--- src/rtl/s_16bit_unfold.sv ---
// Rebuilds 16-bit words a/b from a low-half beat followed by an XOR-folded beat.
// Output is registered (1-cycle latency); input stalls only on the folded beat while the output is held.
module s_16bit_unfold #(
   parameter int CNT_W = 8
) (
   input  logic             clk,
   input  logic             rst,
   input  logic             in_valid,
   output logic             in_ready,
   input  logic             in_sof,
   input  logic [7:0]       in_x,
   input  logic [7:0]       in_y,
   output logic             out_valid,
   input  logic             out_ready,
   output logic [15:0]      a,
   output logic [15:0]      b,
   output logic [CNT_W-1:0] drop_cnt
);

   typedef enum logic {LO = 1'b0, HI = 1'b1} state_t;

   state_t           state_q, state_d;
   logic [7:0]       lo_x_q, lo_x_d;
   logic [7:0]       lo_y_q, lo_y_d;
   logic             out_valid_q, out_valid_d;
   logic [15:0]      a_q, a_d;
   logic [15:0]      b_q, b_d;
   logic [CNT_W-1:0] drop_q, drop_d;
   logic             acc;
   logic             drop_inc;

   always_ff @(posedge clk or posedge rst) begin
      if (rst) begin
         state_q     <= LO;
         lo_x_q      <= '0;
         lo_y_q      <= '0;
         out_valid_q <= 1'b0;
         a_q         <= '0;
         b_q         <= '0;
         drop_q      <= '0;
      end else begin
         state_q     <= state_d;
         lo_x_q      <= lo_x_d;
         lo_y_q      <= lo_y_d;
         out_valid_q <= out_valid_d;
         a_q         <= a_d;
         b_q         <= b_d;
         drop_q      <= drop_d;
      end
   end

   always_comb begin
      state_d     = state_q;
      lo_x_d      = lo_x_q;
      lo_y_d      = lo_y_q;
      out_valid_d = out_valid_q;
      a_d         = a_q;
      b_d         = b_q;
      drop_d      = drop_q;
      drop_inc    = 1'b0;

      // Low beats never need the output register, so only HI can stall.
      in_ready = (state_q == LO) || !out_valid_q || out_ready;
      acc      = in_valid && in_ready;

      if (out_valid_q && out_ready) begin
         out_valid_d = 1'b0;
      end

      case (state_q)
         LO: begin
            if (acc) begin
               if (in_sof) begin
                  lo_x_d  = in_x;
                  lo_y_d  = in_y;
                  state_d = HI;
               end else begin
                  drop_inc = 1'b1;
               end
            end
         end
         HI: begin
            if (acc) begin
               if (in_sof) begin
                  // Resync: previous low halves are abandoned in favour of the new ones.
                  drop_inc = 1'b1;
                  lo_x_d   = in_x;
                  lo_y_d   = in_y;
               end else begin
                  a_d         = {in_x ^ lo_x_q, lo_x_q};
                  b_d         = {in_y ^ lo_y_q, lo_y_q};
                  out_valid_d = 1'b1;
                  state_d     = LO;
               end
            end
         end
      endcase

      if (drop_inc && (drop_q != {CNT_W{1'b1}})) begin
         drop_d = drop_q + CNT_W'(1);
      end
   end

   assign out_valid = out_valid_q;
   assign a         = a_q;
   assign b         = b_q;
   assign drop_cnt  = drop_q;

endmodule

--- config.mk ---
export PLATFORM = ihp-sg13g2
export DESIGN_NAME = s_16bit_unfold
export DESIGN_NICKNAME = d
export VERILOG_FILES = /design/src/rtl/s_16bit_unfold.sv
export SDC_FILE = /design/constraint.sdc
export NUM_CORES = 1
export LEC_CHECK = 0
export ABC_AREA = 1
export BUFFER_PORTS_ARGS = -buffer_cell sg13g2_buf_2
export CORE_AREA = 20 20 119 122
export DETAILED_ROUTE_END_ITERATION = 8
export DIE_AREA = 0 0 139 142
export PLACE_DENSITY = 0.82
export REMOVE_ABC_BUFFERS = 1
export SLEW_MARGIN = 20
export SYNTH_ARGS = -nofsm -noshare
export SYNTH_HDL_FRONTEND = slang
export SYNTH_SLANG_ARGS = --single-unit
--- constraint.sdc ---
create_clock -name clk -period 1.3 [get_ports clk]
set_input_delay 0.065 -clock clk [delete_from_list [all_inputs] [get_ports clk]]
set_output_delay 0.065 -clock clk [all_outputs]
set_load 0.02 [all_outputs]
Word level (Yosys, flattened, before mapping):

Cells that the tools add are included.
Widths: inputs -> output; s select.

* bits in registers: 58
* bits in latches: 0
* RAM bits: 0
* memory bits (read-only): 0
* memories: 0

* add/subtract/negate cells: 1
* multipliers: 0
* divide/modulo/power cells: 0
* $lt $le $gt $ge: 0
* equal/unequal tests: 1
* shifts and indexed selects: 0
* multiplexer cells: 15
* bitwise gates (word level): 4
* reduce and logical (&&, ||, !) cells: 8

Operators by type and width (count)
* $mux 8: 4
* $xor 8x8->8: 2
* $mux 1: 9
* $add 8x1->8 const B: 1
* $ne 8x8->1 const B: 1
* $pmux 1 s2: 2
* $logic_and 1x1->1: 3
* $reduce_and 3->1: 1
* $logic_or 1x1->1: 2
* $not 1->1: 2
* $reduce_and 2->1: 1
* $logic_not 1->1: 1

Logic depth before layout (Yosys ltp):

* depth after elaboration: 7
* gate-level depth with buffers: 10
* gate-level depth less buffers: 9

Worst setup path after synthesis:

Ideal clock, no wire load.

* path kind: register to register
* from: reg out_valid_q (netlist: out_valid)
* to: reg lo_x_q[0]
* data arrival time: 1.013 ns
* required time: 1.178 ns
* slack: 0.165 ns
* cell stages (with the launch flop): 8
* path buffers: 2
* path through: dfrbpq_1 nand2_1 inv_1 nand2_1 nand3_1 buf_2 buf_2 mux2_1

* cells in the longest elaborated chain, start to end: 5

Ends and longest elaborated chain
* start: declaration: RTL line 25 `logic out_valid_q, out_valid_d;`
* start signal: assignment: RTL line 45 `out_valid_q <= out_valid_d;`
* $logic_not 1->1: RTL line 63 `in_ready = (state_q == LO) || !out_valid_q || out_ready;`
* $logic_or 1x1->1 (2 in a row): RTL line 63
* net in_ready: RTL line 9 `output logic in_ready,`
* $logic_and 1x1->1: RTL line 64 `acc = in_valid && in_ready;`
* $reduce_and 2->1 (no line)
* end signal: assignment: RTL line 43 `lo_x_q <= lo_x_d;`
* end: declaration: RTL line 23 `logic [7:0] lo_x_q, lo_x_d;`

The timed path passes the listed nets, and every way through them passes these cells.
A chain may end at the register's enable or synchronous reset.

Worst setup path after layout:

* from: reg out_valid_q (netlist: out_valid)
* to: reg b_q[4] (netlist: b[4])

* cells in the longest elaborated chain, start to end: 5

Ends and longest elaborated chain
* $logic_not 1->1: RTL line 63
* $logic_or 1x1->1 (2 in a row): RTL line 63
* $logic_and 1x1->1: RTL line 64
* $reduce_and 3->1 (no line)
* end signal: assignment: RTL line 39 `b_q <= '0;`
* end signal: assignment: RTL line 47 `b_q <= b_d;`
* end: declaration: RTL line 27 `logic [15:0] b_q, b_d;`

No other way between the ends.

==> flow_metrics.env <==
export IMPL_status="complete, but fails checks"
export IMPL_violations="fanout limit"
export IMPL_yosys_warnings=1
export IMPL_hold_viol=0
export IMPL_cts_tree="done"
export IMPL_design_area_mm2=0.00595
export IMPL_die_area_mm2=0.0197
export IMPL_rsz0062_at_grt="false"
export IMPL_cp_start_kind="flop"
export IMPL_start_util=0.470
export IMPL_place_ws_ps=159
export IMPL_syn_area_mm2=0.00455
export IMPL_fin_skew_ps=8.61
export IMPL_fill_cells=497
export IMPL_grt_pass1_wl_um=13000
export IMPL_post_place_cells=317
export IMPL_overflow=0
export IMPL_vias_per_cell=5.28
export IMPL_num_io_pins=63
export IMPL_ant_nets=0
export IMPL_avgSynthCellArea_um2=18.9
export IMPL_synth_top_area_share=0.625
export IMPL_hp_start="in_sof"
export IMPL_num_nets_final=375
export IMPL_drt_initial_drc_count=120
export IMPL_cts_sinks=58
export IMPL_gp_congestion=0.512
export IMPL_setup_viol=0
export IMPL_grt_max_degree=17
export IMPL_clk_latency_ps=330
export IMPL_totalPowerFinal_mw=5.53
export IMPL_critPathMaxFanout=8
export IMPL_postSynthCellCount=240
export IMPL_dp_hpwl_um=6290
export IMPL_cts_root_buf="buf_4"
export IMPL_synth_area_leaders="dfrbpq_1 62%, nand2_1 8.6%, o21ai_1 6.8%"
export IMPL_die_w_um=139
export IMPL_row_count=26
export IMPL_htree_levels=4
export IMPL_drc=0
export IMPL_required_ps=1490
export IMPL_whs_path_depth=4
export IMPL_drv_fanout=1
export IMPL_clock_fmax_mhz=875
export IMPL_ir_drop_v=0.00704
export IMPL_grtUsageTotal=0.0619
export IMPL_clk_pin_slew_ps=30
export IMPL_maxCapViolations=0
export IMPL_leakagePower_nw=275
export IMPL_drive_above_1_share=0.254
export IMPL_wl_per_cell_um=23.1
export IMPL_reg2reg_to="b[4]$_DFFE_PP0P_"
export IMPL_drv_slew=0
export IMPL_taps=0
export IMPL_portBuffers=62
export IMPL_setup_ws_ps=157
export IMPL_fin_cells=358
export IMPL_ys_seq_area_frac=0.625
export IMPL_cp_arrival_ps=1330
export IMPL_rrSetupSlack_ps=160
export IMPL_r2r_start="out_valid$_DFF_PP0_"
export IMPL_first_pass_iters=4
export IMPL_numCtsBuffers=17
export IMPL_tightest_slew_ps=333
export IMPL_ctsHoldBuffers=18
export IMPL_grt_antenna_before_repair=0
export IMPL_min_to="state_q$_DFF_PP0_"
export IMPL_power_density_mw_per_mm2=928
export IMPL_path_class="reg -> reg"
export IMPL_fp_dieH_um=142
export IMPL_clockBufferDepth=2
export IMPL_synth_top_cell_by_area="dfrbpq_1"
export IMPL_grt_pass1_vias=1972
export IMPL_num_vias=1892
export IMPL_fin_crit_ps=1140
export IMPL_maxSlewHeadroom=0.867
export IMPL_end_kind="flop"
export IMPL_cts_resized_gates=0
export IMPL_reg2reg_depth=9
export IMPL_antenna_cells=0
export IMPL_cts_setup_buffers=0
export IMPL_coreArea_mm2=0.00967
export IMPL_synth_distinct_cells=18
export IMPL_post_route_period_util=0.879
export IMPL_areaGrowthSynthToFinish_pct=31.0
export IMPL_synth_seq_cells=58
export IMPL_min_path_type="in -> reg"
export IMPL_post_dp_cell_area_mm2=0.00524
export IMPL_wl_um=8280
-- cell usage in the layout, fill, tap and decap left out, types with 2 or more instances in the layout --
cell / synthesis / routed
dlygate4sd3_1: 0 / 18
buf_8: 0 / 17
buf_1: 3 / 16
nand3_1: 10 / 10
xnor2_1: 17 / 17
nor2b_1: 2 / 2
nor2_1: 4 / 4
dfrbpq_1: 58 / 58
buf_2: 5 / 68
mux2_1: 16 / 16
xor2_1: 2 / 2
o21ai_1: 34 / 34
nand2_1: 54 / 54
nand2_2: 2 / 2
nand4_1: 2 / 2
inv_1: 27 / 33
-- where the power goes --
group	internal (mW)	switching, mW	total [mW]
sequential	2.95	0.181	3.13
combinational	0.434	0.515	0.950
clock	0.939	0.503	1.44
-- synthesized netlist by cell type (all sizes together) --
| master | n |
|---|---|
| dfrbpq | 58 |
| inv | 28 |
| buf | 8 |
| nor2b | 2 |
| nor3 | 1 |
| xor2 | 2 |
| nor2 | 5 |
| nand4 | 2 |
| a21oi | 1 |
| mux2 | 16 |
| nand2 | 56 |
| xnor2 | 17 |
| o21ai | 34 |
| nand3 | 10 |
-- worst max-delay path by stage --
stage                         to  cells after the start                 from  slack [ps]
4_1_cts         b[4]$_DFFE_PP0P_                      9  out_valid$_DFF_PP0_         150
5_1_grt         a[2]$_DFFE_PP0P_                      9  out_valid$_DFF_PP0_          10
6_report        b[4]$_DFFE_PP0P_                      9  out_valid$_DFF_PP0_         160
3_5_place_dp    a[9]$_DFFE_PP0P_                      8  out_valid$_DFF_PP0_         160
3_3_place_gp   b[14]$_DFFE_PP0P_                      8  out_valid$_DFF_PP0_         240
2_1_floorplan  a[10]$_DFFE_PP0P_                      7  out_valid$_DFF_PP0_        -210
-- critical path: stages, from the launching register on --
cell and delay [ps]:
dfrbpq_1 180, nand2_1 60, inv_1 40, nand2_1 50, nand3_1 110, nor2_2 130
buf_2 150, buf_2 140, nand2_1 80, o21ai_1 60
-- final cells by class --
type                            instances  area [um2]  share of cell area
Inverter                               28         154              0.0259
Clock buffer                           17         392              0.0658
Sequential cell                        58        2840               0.477
Timing Repair Buffer                  103        1050               0.176
Clock inverter                          6        32.7             0.00548
Multi-Input combinational cell        146        1480               0.249
-- per-stage QoR --
step                       util  hold slack (ps)  setup TNS (ps)
after floorplan               -              173           -4160
after detailed placement  0.541              272               0
after CTS                 0.616             65.0               0
after global placement    0.541              272               0
final                     0.616             71.9               0
after global routing      0.616             60.3               0
-- state kept, by name (all words and copies together) (netlist names) --
| name | flops |
|---|---|
| state_q | 1 |
| drop_cnt | 8 |
| b | 16 |
| a | 16 |
| out_valid | 1 |
| lo_y_q | 8 |
| lo_x_q | 8 |
-- metal layers --
| metal | part of all wire | up-vias | track usage | routed length [um] |
|---|---|---|---|---|
| Metal2 | 0.57 | 828 | 0.165 | 4710 |
| Metal5 | 0 | - | 0 | 0 |
| Metal3 | 0.42 | 13 | 0.0925 | 3520 |
| Metal4 | 0.0063 | 0 | 0 | 52 |
| Metal1 | - | 1051 | - | - |
-- cell families after synthesis --
| family | count (synthesis) | synth area share |
|---|---|---|
| and+or+nand+nor | 76 | 0.132 |
| DFF | 58 | 0.625 |
| buffers and inverters | 36 | 0.0487 |
| AOI/OAI and AO/OA | 35 | 0.0698 |
| xor gates and xnor gates | 19 | 0.0607 |
| muxes | 16 | 0.0638 |
Power figures use the tool's default switching activity.
